[src/rtl/arbitro_pkg.sv]
// Shared definitions for the priority arbiter: FSM state encoding, default
// priority-code width and the rotated-rank helper used for tie breaking.
package arbitro_pkg;

    typedef enum logic {
        IDLE  = 1'b0,
        GRANT = 1'b1
    } arb_state_t;

    localparam int PRIO_W_DEF = 3;

    // Distance of idx from start going upward with wrap at n; smaller wins a tie.
    function automatic int unsigned rot_rank(input int unsigned idx,
                                             input int unsigned start,
                                             input int unsigned n);
        return (idx >= start) ? (idx - start) : (idx + n - start);
    endfunction

endpackage

[src/rtl/comparador_prio.sv]
// Two-input priority comparator, one node of the arbitration reduction tree.
// Higher code wins; equal codes go to the index closest at/after start_idx
// in round-robin order. The loser side is reported for min-seeking trees.
module comparador_prio
    import arbitro_pkg::*;
#(
    parameter int N_USERS = 4,
    parameter int PRIO_W  = PRIO_W_DEF,
    parameter int IDX_W   = 2
) (
    input  logic [PRIO_W-1:0] code_a,
    input  logic [IDX_W-1:0]  idx_a,
    input  logic              vld_a,
    input  logic [PRIO_W-1:0] code_b,
    input  logic [IDX_W-1:0]  idx_b,
    input  logic              vld_b,
    input  logic [IDX_W-1:0]  start_idx,
    output logic [PRIO_W-1:0] win_code,
    output logic [IDX_W-1:0]  win_idx,
    output logic              win_vld,
    output logic [PRIO_W-1:0] lose_code,
    output logic [IDX_W-1:0]  lose_idx,
    output logic              lose_vld
);

    logic a_wins;
    int unsigned rank_a;
    int unsigned rank_b;

    // Decide which operand wins and steer both sides accordingly.
    always_comb begin
        rank_a = rot_rank(32'(idx_a), 32'(start_idx), N_USERS);
        rank_b = rot_rank(32'(idx_b), 32'(start_idx), N_USERS);
        a_wins = vld_a && (!vld_b || (code_a > code_b) ||
                           ((code_a == code_b) && (rank_a < rank_b)));
        win_code  = a_wins ? code_a : code_b;
        win_idx   = a_wins ? idx_a  : idx_b;
        win_vld   = vld_a | vld_b;
        lose_code = a_wins ? code_b : code_a;
        lose_idx  = a_wins ? idx_b  : idx_a;
        lose_vld  = vld_a & vld_b;
    end

endmodule

[src/rtl/arbitro_prioridade.sv]
// Priority arbiter with round-robin tie breaking and bounded tenure.
// Optional macro ARB_PREEMPT_EN: a strictly higher-priority eligible
// requester forces the current holder to release.
module arbitro_prioridade
    import arbitro_pkg::*;
#(
    parameter int N_USERS  = 4,
    parameter int PRIO_W   = PRIO_W_DEF,
    parameter int MAX_HOLD = 8
) (
    input  logic                        clk,
    input  logic                        rst,
    input  logic [N_USERS-1:0]          req,
    input  logic [N_USERS*PRIO_W-1:0]   user_prio,
    input  logic                        done,
    output logic [N_USERS-1:0]          grant,
    output logic [$clog2(N_USERS)-1:0]  grant_idx,
    output logic [PRIO_W-1:0]           lowest_prio,
    output logic                        busy
);

    localparam int IDX_W  = $clog2(N_USERS);
    localparam int P      = 1 << IDX_W;
    localparam int HOLD_W = $clog2(MAX_HOLD) + 1;
    localparam logic [HOLD_W-1:0] HOLD_LAST = HOLD_W'(MAX_HOLD - 1);
    localparam logic [IDX_W-1:0]  IDX_LAST  = IDX_W'(N_USERS - 1);

    arb_state_t        state;
    logic [IDX_W-1:0]  last_idx;
    logic [IDX_W-1:0]  start_idx;
    logic [HOLD_W-1:0] hold_cnt;
    logic [N_USERS-1:0] elig;
    logic              preempt;
    logic              release_now;

    // Max tree (winner selection), heap-indexed: node k has children 2k, 2k+1.
    logic [PRIO_W-1:0] mx_code [1:2*P-1];
    logic [IDX_W-1:0]  mx_idx  [1:2*P-1];
    logic              mx_vld  [1:2*P-1];
    logic [PRIO_W-1:0] mx_lose_code_unused [1:P-1];
    logic [IDX_W-1:0]  mx_lose_idx_unused  [1:P-1];
    logic              mx_lose_vld_unused  [1:P-1];

    // Min tree (lowest eligible code).
    logic [PRIO_W-1:0] mn_code [1:2*P-1];
    logic [IDX_W-1:0]  mn_idx  [1:2*P-1];
    logic              mn_vld  [1:2*P-1];
    logic [PRIO_W-1:0] mnw_code [1:P-1];
    logic [IDX_W-1:0]  mnw_idx  [1:P-1];
    logic              mnw_vld  [1:P-1];
    logic [PRIO_W-1:0] mnl_code [1:P-1];
    logic [IDX_W-1:0]  mnl_idx  [1:P-1];
    logic              mnl_vld  [1:P-1];

    // The index and validity at the min-tree root carry no information we need.
    logic unused_mn_root;
    assign unused_mn_root = ^{mn_idx[1], mn_vld[1]};

    // Round-robin search begins just after the previous winner.
    assign start_idx = (last_idx == IDX_LAST) ? '0 : last_idx + 1'b1;

    genvar g;
    generate
        for (g = 0; g < P; g++) begin : g_leaf
            if (g < N_USERS) begin : g_real
                assign elig[g]       = req[g] && (user_prio[g*PRIO_W +: PRIO_W] != '0);
                assign mx_code[P+g]  = user_prio[g*PRIO_W +: PRIO_W];
                assign mx_vld[P+g]   = elig[g];
            end else begin : g_pad
                assign mx_code[P+g]  = '0;
                assign mx_vld[P+g]   = 1'b0;
            end
            assign mx_idx[P+g]  = IDX_W'(g);
            assign mn_code[P+g] = mx_code[P+g];
            assign mn_idx[P+g]  = mx_idx[P+g];
            assign mn_vld[P+g]  = mx_vld[P+g];
        end

        for (g = 1; g < P; g++) begin : g_node
            comparador_prio #(
                .N_USERS (N_USERS),
                .PRIO_W  (PRIO_W),
                .IDX_W   (IDX_W)
            ) u_max (
                .code_a    (mx_code[2*g]),
                .idx_a     (mx_idx[2*g]),
                .vld_a     (mx_vld[2*g]),
                .code_b    (mx_code[2*g+1]),
                .idx_b     (mx_idx[2*g+1]),
                .vld_b     (mx_vld[2*g+1]),
                .start_idx (start_idx),
                .win_code  (mx_code[g]),
                .win_idx   (mx_idx[g]),
                .win_vld   (mx_vld[g]),
                .lose_code (mx_lose_code_unused[g]),
                .lose_idx  (mx_lose_idx_unused[g]),
                .lose_vld  (mx_lose_vld_unused[g])
            );

            comparador_prio #(
                .N_USERS (N_USERS),
                .PRIO_W  (PRIO_W),
                .IDX_W   (IDX_W)
            ) u_min (
                .code_a    (mn_code[2*g]),
                .idx_a     (mn_idx[2*g]),
                .vld_a     (mn_vld[2*g]),
                .code_b    (mn_code[2*g+1]),
                .idx_b     (mn_idx[2*g+1]),
                .vld_b     (mn_vld[2*g+1]),
                .start_idx (start_idx),
                .win_code  (mnw_code[g]),
                .win_idx   (mnw_idx[g]),
                .win_vld   (mnw_vld[g]),
                .lose_code (mnl_code[g]),
                .lose_idx  (mnl_idx[g]),
                .lose_vld  (mnl_vld[g])
            );

            // Loser is the smaller code when both sides are valid; otherwise the lone valid one.
            assign mn_code[g] = mnl_vld[g] ? mnl_code[g] : mnw_code[g];
            assign mn_idx[g]  = mnl_vld[g] ? mnl_idx[g]  : mnw_idx[g];
            assign mn_vld[g]  = mnw_vld[g];
        end
    endgenerate

`ifdef ARB_PREEMPT_EN
    logic [PRIO_W-1:0] holder_code;
    assign holder_code = user_prio[grant_idx*PRIO_W +: PRIO_W];
    // Any eligible code above the holder's can only belong to a non-holder.
    assign preempt = mx_vld[1] && (mx_code[1] > holder_code);
`else
    assign preempt = 1'b0;
`endif

    assign release_now = done || !req[grant_idx] || (hold_cnt == HOLD_LAST) || preempt;

    // Arbitration FSM with registered grant outputs.
    always_ff @(posedge clk) begin
        if (rst) begin
            state       <= IDLE;
            grant       <= '0;
            grant_idx   <= '0;
            lowest_prio <= '0;
            busy        <= 1'b0;
            hold_cnt    <= '0;
            last_idx    <= IDX_LAST;
        end else begin
            case (state)
                IDLE: begin
                    if (mx_vld[1]) begin
                        grant       <= N_USERS'(1) << mx_idx[1];
                        grant_idx   <= mx_idx[1];
                        lowest_prio <= mn_code[1];
                        last_idx    <= mx_idx[1];
                        hold_cnt    <= '0;
                        busy        <= 1'b1;
                        state       <= GRANT;
                    end else begin
                        grant <= '0;
                        busy  <= 1'b0;
                    end
                end
                GRANT: begin
                    if (release_now) begin
                        grant     <= '0;
                        grant_idx <= '0;
                        busy      <= 1'b0;
                        state     <= IDLE;
                    end else if (hold_cnt != HOLD_LAST) begin
                        hold_cnt <= hold_cnt + 1'b1;
                    end
                end
                default: state <= IDLE;
            endcase
        end
    end

endmodule

[config.mk]
export PLATFORM = ihp-sg13g2
export DESIGN_NAME = arbitro_prioridade
export DESIGN_NICKNAME = d
export VERILOG_FILES = /design/src/rtl/arbitro_pkg.sv /design/src/rtl/comparador_prio.sv /design/src/rtl/arbitro_prioridade.sv
export SDC_FILE = /design/constraint.sdc
export NUM_CORES = 1
export LEC_CHECK = 0
export ABC_CLOCK_PERIOD_IN_PS = 4800
export BUFFER_PORTS_ARGS = -buffer_cell sg13g2_buf_2
export CAP_MARGIN = 20
export CELL_PAD_IN_SITES_DETAIL_PLACEMENT = 0
export CELL_PAD_IN_SITES_GLOBAL_PLACEMENT = 2
export CORE_MARGIN = 20
export CORE_UTILIZATION = 38
export CTS_CLUSTER_SIZE = 6
export DETAILED_ROUTE_END_ITERATION = 8
export PLACE_DENSITY = 0.92
export SYNTH_ARGS = -nofsm -noshare
export SYNTH_HDL_FRONTEND = slang
export SYNTH_SLANG_ARGS = --single-unit
export TNS_END_PERCENT = 5
[constraint.sdc]
create_clock -name clk -period 4.8 [get_ports clk]
set_input_delay 0.24 -clock clk [delete_from_list [all_inputs] [get_ports clk]]
set_output_delay 0.24 -clock clk [all_outputs]
set_load 0.05 [all_outputs]
==> impl_results.rst, run 1 <==
.. list-table::
   :header-rows: 1

   * - Metric
     - Value
   * - CP endpoint kind
     - register
   * - Final Max Tran Viols
     - 0
   * - Total number of vias
     - 1573
   * - Overall die width
     - 125 um
   * - Library cells used by synthesis
     - 31
   * - Skew final
     - 0.00410 ns
   * - Sequential element share of the synthesized area
     - 30.2%
   * - DRC violations left
     - 0
   * - Slew margin rel.
     - 83.4%
   * - Total negative slack for setup checks
     - 0 ns
   * - Post-layout nets
     - 289
   * - First-pass GRT wire length
     - 9.66 mm
   * - Effective utilization at floorplan
     - 40.9%
   * - Startpoint class of the critical path
     - register
   * - CTS H-tree lvls
     - 2
   * - Number of max-fanout violations in the final report
     - 0
   * - Full die area
     - 15700 sq um
   * - Number of well taps
     - 0
   * - Hold Vio Cnt, Final
     - 0
   * - Reported leakage power
     - 230 nW
   * - Total grt overflow
     - 0
   * - Final antenna diode count
     - 0
   * - DRC marker count from the first detailed-route iteration
     - 61
   * - RSZ-0062 raised after global routing
     - false
   * - Post-synthesis average cell area
     - 12.6 sq um
   * - Number of synthesized register bits
     - 17
   * - Area of combinational cells with multiple inputs
     - 1800 sq um
   * - Arrival time of data at the critical path endpoint
     - 2.09 ns
   * - Post-cts gate resize count
     - 0
   * - Io pins
     - 29
   * - Via count of the first global-routing pass
     - 1650
   * - Number of failing setup endpoints in the final timing report
     - 0
   * - Fillers
     - 439
   * - Power Density
     - 125 nW/um^2
   * - Yosys synthesis warning count
     - 1
   * - Total clock sinks
     - 17
   * - Area growth from synthesis to layout
     - 16.4%
   * - Final weighted congestion in routability-driven placement
     - 0.497
   * - Post-detailed-route via-to-cell ratio
     - 5.80
   * - Aggregate routed wire length
     - 5.93 mm
   * - Post-Route Utilization
     - 47.6%
   * - Max-cap viol count
     - 0
   * - Number of detailed-route iterations in the first pass
     - 4
   * - Largest fanout on the critical path
     - 7
   * - CP Class
     - reg -> reg
   * - Average wire per cell in the routed design
     - 21.9 um
   * - Actual slew at the worst max-slew pin
     - 0.417 ns
   * - Max clock buf depth
     - 2
   * - Setup Buffers After CTS
     - 0
   * - Clock tree from TritonCTS
     - built
   * - Pin count of the biggest net entering global routing
     - 9
   * - Ratio of cells with drive above 1 in the final layout
     - 14.8%
   * - Placeable core region
     - 6740 sq um
   * - Floorplan row count
     - 21
   * - Run status
     - finished clean
   * - Combined flip-flop and latch cell area
     - 833 sq um
   * - Syn Std Cell Area
     - 2760 sq um
   * - Number of buffers inserted by hold repair at cts
     - 0
   * - Post-detailed-route count of antenna-violating nets
     - 0
   * - Die Span Y
     - 125 um
   * - Final min period
     - 2.03 ns
   * - Critical path required time
     - 4.86 ns
   * - Later-pin clock latency in the skew report
     - 0.18 ns
   * - CTS root buf
     - sg13g2_buf_4
   * - Initial antenna violation count
     - 0
   * - Part of the cycle the worst path needs
     - 42.3%
   * - Placed wire-length estimate
     - 4.91 mm
   * - Total GRT Usage
     - 5.34%
   * - CTS clock-pin slew for the worst setup and hold paths
     - 0.04 ns
   * - Class of the worst hold path
     - in -> reg
   * - Max VDD drop
     - 991 uV
   * - Number of port buffers
     - 28
   * - Num CTS Buffers
     - 5
   * - Number of instances in the synthesized netlist
     - 219
   * - Peak clock frequency supported by timing
     - 492 MHz
-- power breakdown --
| part | switching (W) | internal, W | total (W) |
|---|---|---|---|
| sequential | 0.00000743 | 0.000206 | 0.000213 |
| clock | 0.0000340 | 0.0000401 | 0.0000743 |
| combinational | 0.0000698 | 0.0000447 | 0.000115 |
| total | 0.000111 | 0.000291 | 0.000402 |
-- worst max-delay path, stage by stage, from the launching register on --
cell	delay (ns)
sg13g2_dfrbpq_1	0.25
sg13g2_nor2_1	0.12
sg13g2_a221oi_1	0.39
sg13g2_o21ai_1	0.30
sg13g2_mux2_1	0.20
sg13g2_a22oi_1	0.11
sg13g2_nand4_1	0.20
sg13g2_a21oi_2	0.17
sg13g2_nand3b_1	0.11
sg13g2_a21oi_1	0.06
-- worst paths after layout --
kind / from / end / slack, ns / cells after the start
worst min register to register: hold_cnt[3] / hold_cnt[3] / 0.28 / 2
worst max-delay path: last_idx[0] / grant[0] / 2.77 / 9
worst max register to register: last_idx[0] / grant[0] / 2.77 / 9
worst min-delay path: rst / hold_cnt[0] / 0.22 / 2
-- state kept, by name, summed over array words and instances, names as in the netlist --
name and count:
last_idx 2, hold_cnt 4, grant 4, lowest_prio 3, busy 1, state 1, grant_idx 2
-- through the flow --
step | setup WS [ns] | instances | hold WS, ns | total power [W] | instance area, sq um
after floorplan | 3.10 | 235 | 0.253 | 0.000297 | 2880
after global placement | 2.74 | 263 | 0.267 | 0.000331 | 3120
after detailed placement | 2.72 | 263 | 0.277 | 0.000330 | 3120
after CTS | 2.80 | 271 | 0.218 | 0.000405 | 3210
after global routing | 2.54 | 271 | 0.220 | 0.000423 | 3210
final | 2.77 | 271 | 0.216 | 0.000402 | 3210
-- kinds of logic after synthesis --
group	Yosys count	synth area share, %
simple gates	109	34.9
compound gates	64	24.4
buf+inv	20	4.53
flops	17	30.2
mux	6	4.67
xor+xnor	2	1.05
other cells	1	0.263
-- routing by layer --
layer,up-vias,wire length (um),global-route usage (%)
Metal5,-,6,0
Metal4,2,70,0
Metal3,18,2660,8.94
Metal2,682,3190,12.9
Metal1,871,-,-
-- layout by cell type (no fill, tap or decap), types with 5 or more instances in the layout --
cell             instances
sg13g2_mux2_1            5
sg13g2_inv_1            18
sg13g2_a22oi_1           8
sg13g2_buf_2            28
sg13g2_a21oi_1          13
sg13g2_buf_4             5
sg13g2_and2_1           11
sg13g2_o21ai_1          26
sg13g2_nand2b_1         13
sg13g2_dfrbpq_1         17
sg13g2_nand2_1          18
sg13g2_a21o_1            7
sg13g2_or2_1             6
sg13g2_nor2_1           21
sg13g2_nor2b_1          12
sg13g2_a221oi_1          8
sg13g2_tiehi            17
sg13g2_nor3_1           14
-- synthesized netlist by cell type --
cell type | instances | area share [%]
sg13g2_a21o_1 | 7 | 3.2
sg13g2_a21oi_1 | 13 | 4.3
sg13g2_a21oi_2 | 2 | 1.1
sg13g2_a221oi_1 | 8 | 4.2
sg13g2_a22oi_1 | 8 | 3.1
sg13g2_and2_1 | 11 | 3.6
sg13g2_and3_1 | 1 | 0.46
sg13g2_and4_1 | 1 | 0.53
sg13g2_buf_1 | 3 | 0.79
sg13g2_buf_4 | 1 | 0.53
sg13g2_dfrbpq_1 | 17 | 30
sg13g2_inv_1 | 15 | 3.0
sg13g2_inv_2 | 1 | 0.26
sg13g2_mux2_1 | 5 | 3.3
sg13g2_mux4_1 | 1 | 1.4
sg13g2_nand2_1 | 18 | 4.7
sg13g2_nand2b_1 | 13 | 4.3
sg13g2_nand3_1 | 3 | 0.99
sg13g2_nand3b_1 | 2 | 0.92
sg13g2_nand4_1 | 2 | 0.79
sg13g2_nor2_1 | 21 | 5.5
sg13g2_nor2_2 | 2 | 0.79
sg13g2_nor2b_1 | 12 | 3.9
sg13g2_nor3_1 | 14 | 4.6
sg13g2_nor3_2 | 1 | 0.59
sg13g2_nor4_1 | 1 | 0.39
sg13g2_nor4_2 | 1 | 0.79
sg13g2_o21ai_1 | 26 | 8.5
sg13g2_or2_1 | 6 | 2.0
sg13g2_tiehi | 1 | 0.26
sg13g2_xor2_1 | 2 | 1.1
-- area by class of cell --
cell class | instances | share of cell area [%]
flip-flops and latches | 17 | 25.9
multi-input cells | 181 | 55.9
tie cells | 17 | 3.84
clock inverters | 3 | 0.508
inverters | 16 | 2.77
clock buffers | 5 | 2.26
repair buffers | 32 | 8.81
No activity file was read; power rests on OpenSTA's default activity.
==> run 2, diff against run 1 <==
--- a/config.mk
+++ b/config.mk
@@ -5,16 +5,16 @@
 export SDC_FILE = /design/constraint.sdc
 export NUM_CORES = 1
 export LEC_CHECK = 0
-export ABC_CLOCK_PERIOD_IN_PS = 4800
+export ABC_CLOCK_PERIOD_IN_PS = 1800
 export BUFFER_PORTS_ARGS = -buffer_cell sg13g2_buf_2
 export CAP_MARGIN = 20
 export CELL_PAD_IN_SITES_DETAIL_PLACEMENT = 0
 export CELL_PAD_IN_SITES_GLOBAL_PLACEMENT = 2
 export CORE_MARGIN = 20
-export CORE_UTILIZATION = 38
+export CORE_UTILIZATION = 31
 export CTS_CLUSTER_SIZE = 6
 export DETAILED_ROUTE_END_ITERATION = 8
-export PLACE_DENSITY = 0.92
+export PLACE_DENSITY = 0.8
 export SYNTH_ARGS = -nofsm -noshare
 export SYNTH_HDL_FRONTEND = slang
 export SYNTH_SLANG_ARGS = --single-unit
==> constraint.sdc (replaced) <==
create_clock -name clk -period 1.8 [get_ports clk]
set_input_delay 0.09 -clock clk [delete_from_list [all_inputs] [get_ports clk]]
set_output_delay 0.09 -clock clk [all_outputs]
set_load 0.05 [all_outputs]
==> impl_results.rst, run 2 (synthesized netlist as in run 1, its figures left out) <==
.. list-table::
   :header-rows: 1

   * - Metric
     - Value
   * - Final min period
     - 1.75 ns (-0.281 ns)
   * - Part of the cycle the worst path needs
     - 97.2% (+55 points)
   * - Most used cells in the layout excluding fill and tap cells
     - 35 x sg13g2_buf_2, 30 x sg13g2_buf_1, 26 x sg13g2_o21ai_1
   * - Clock tree from TritonCTS
     - built
   * - Skew final
     - 0.00282 ns (-0.00128 ns)
   * - Max VDD drop
     - 2230 uV (+130%)
   * - Die Span Y
     - 134 um (+7.3%)
   * - Number of max-fanout violations in the final report
     - 0 (unchanged)
   * - Post-Route Utilization
     - 40.8% (-6.9 points)
   * - CP endpoint kind
     - register
   * - Slew margin rel.
     - 90.2% (+6.8 points)
   * - Via count of the first global-routing pass
     - 1745 (+5.8%)
   * - DRC violations left
     - 0 (unchanged)
   * - Num CTS Buffers
     - 5 (unchanged)
   * - Reported leakage power
     - 323 nW (+41%)
   * - Final setup margin
     - 0.0502 ns (-2.72 ns)
   * - Area growth from synthesis to layout
     - 26.1%
   * - Critical path required time
     - 1.86 ns (-3.00 ns)
   * - Aggregate routed wire length
     - 6.39 mm (+7.7%)
   * - Total number of vias
     - 1751 (+11%)
   * - Worst hold slack after final layout
     - 0.0631 ns (-0.153 ns)
   * - Hold Vio Cnt, Final
     - 0 (unchanged)
   * - Final antenna diode count
     - 0 (unchanged)
   * - Placed wire-length estimate
     - 5.32 mm (+8.3%)
   * - Number of well taps
     - 0 (unchanged)
   * - Peak clock frequency supported by timing
     - 571 MHz (+16%)
   * - Number of detailed-route iterations in the first pass
     - 4 (unchanged)
   * - Full die area
     - 18100 sq um (+15%)
   * - Effective utilization at floorplan
     - 32.4% (-8.6 points)
   * - Average wire per cell in the routed design
     - 21.0 um (-4.0%)
   * - Number of failing setup endpoints in the final timing report
     - 0 (unchanged)
   * - Arrival time of data at the critical path endpoint
     - 1.81 ns (-0.28 ns)
   * - Total GRT Usage
     - 5.09% (-0.26 points)
   * - Power Density
     - 319 nW/um^2 (+150%)
   * - Initial antenna violation count
     - 0 (unchanged)
   * - Largest fanout on the critical path
     - 5 (-2)
   * - Final weighted congestion in routability-driven placement
     - 0.464 (-6.7%)
   * - Overall die width
     - 134 um (+7.3%)
   * - CTS H-tree lvls
     - 2 (unchanged)
   * - Placeable core region
     - 8530 sq um (+27%)
   * - Actual slew at the worst max-slew pin
     - 0.247 ns (-0.170 ns)
   * - Post-placement setup slack
     - -0.0493 ns (-2.77 ns)
   * - Metal4 WL
     - 160 um (+130%)
   * - Commonest non-fill, non-tap cell in the layout
     - sg13g2_buf_2
   * - Floorplan row count
     - 24 (+14%)
   * - Number of buffers inserted by hold repair at cts
     - 0 (unchanged)
   * - Post-detailed-route count of antenna-violating nets
     - 0 (unchanged)
   * - Run status
     - finished clean
   * - Startpoint class of the critical path
     - register
   * - CTS root buf
     - sg13g2_buf_4
   * - Class of the worst hold path
     - in -> reg
   * - CTS clock-pin slew for the worst setup and hold paths
     - 0.04 ns (about the same)
   * - Later-pin clock latency in the skew report
     - 0.18 ns (about the same)
   * - Total grt overflow
     - 0 (unchanged)
   * - Pin count of the biggest net entering global routing
     - 9 (unchanged)
   * - Regs by FF count
     - grant: 4 flops, hold_cnt: 4 flops, lowest_prio: 3 flops
   * - Max-cap viol count
     - 0 (unchanged)
   * - Final Max Tran Viols
     - 0 (unchanged)
   * - RSZ-0062 raised after global routing
     - true
   * - DRC marker count from the first detailed-route iteration
     - 117 (+92%)
   * - Metal3 wirelength from detailed routing
     - 2.72 mm (+2.0%)
   * - Post-detailed-route via-to-cell ratio
     - 5.76 (-0.77%)
   * - Io pins
     - 29 (unchanged)
   * - First-pass GRT wire length
     - 10.5 mm (+8.9%)
   * - Post-layout nets
     - 322 (+11%)
   * - Ratio of cells with drive above 1 in the final layout
     - 17.4% (+2.7 points)
   * - CP Class
     - reg -> reg
   * - Max clock buf depth
     - 2 (unchanged)
   * - WL Metal2
     - 3.51 mm (+9.9%)
   * - Total clock sinks
     - 17 (unchanged)
   * - Number of port buffers
     - 28 (unchanged)
## run 2: critical path: stages (launching register included)
cell and delay [ns]:
sg13g2_dfrbpq_2 0.21, sg13g2_nor2b_1 0.09, sg13g2_a221oi_1 0.22, sg13g2_o21ai_1 0.13, sg13g2_buf_2 0.10, sg13g2_a221oi_1 0.12, sg13g2_buf_2 0.12, sg13g2_inv_2 0.03
sg13g2_a21o_1 0.12, sg13g2_o21ai_1 0.10, sg13g2_a221oi_1 0.10, sg13g2_buf_2 0.11, sg13g2_mux2_1 0.14, sg13g2_o21ai_1 0.04
## run 2: final timing paths
check | startpoint | to | slack [ns] | cells after the start
worst max register to register | last_idx[1] | lowest_prio[1] | 0.05 | 13
worst min register to register | hold_cnt[3] | hold_cnt[3] | 0.28 | 2
worst max-delay path | last_idx[1] | lowest_prio[1] | 0.05 | 13
worst min-delay path | rst | lowest_prio[2] | 0.06 | 2
## run 2: area by class of cell
type	count	area, sq um
Clock buffer	5	72.6
Timing Repair Buffer	65	535
Multi-Input combinational cell	181	1810
Tie cell	17	123
Clock inverter	3	16.3
Sequential cell	17	836
Fill cell	580	5050
Inverter	16	90.7
## run 2: what timing repair did
action,CTS,global route
pin swaps,5,21
setup endpoints to repair,2,10
resized for setup,0,6
setup buffers,2,10
## run 2: report_power, final
part / total (W) / internal, W / switching (W)
clock: 0.000196 / 0.000107 / 0.0000887
sequential: 0.000569 / 0.000551 / 0.0000183
combinational: 0.000344 / 0.000143 / 0.000201
## run 2: metal layers
metal,GRT usage [%],share of wire [%],vias to the layer above
Metal2,13.4,55,773
Metal4,0,2.5,0
Metal5,0,0,-
Metal1,-,-,938
Metal3,7.66,43,40
## run 2: per-stage QoR
stage                     total power [W]  setup TNS [ns]  cells  cell area (sq um)
after floorplan                  0.000793               0    235               2880
after global placement           0.000901          -0.136    284               3280
after detailed placement         0.000900         -0.0769    284               3280
after CTS                         0.00110               0    294               3390
after global routing              0.00117          -0.358    304               3480
final                             0.00111               0    304               3480
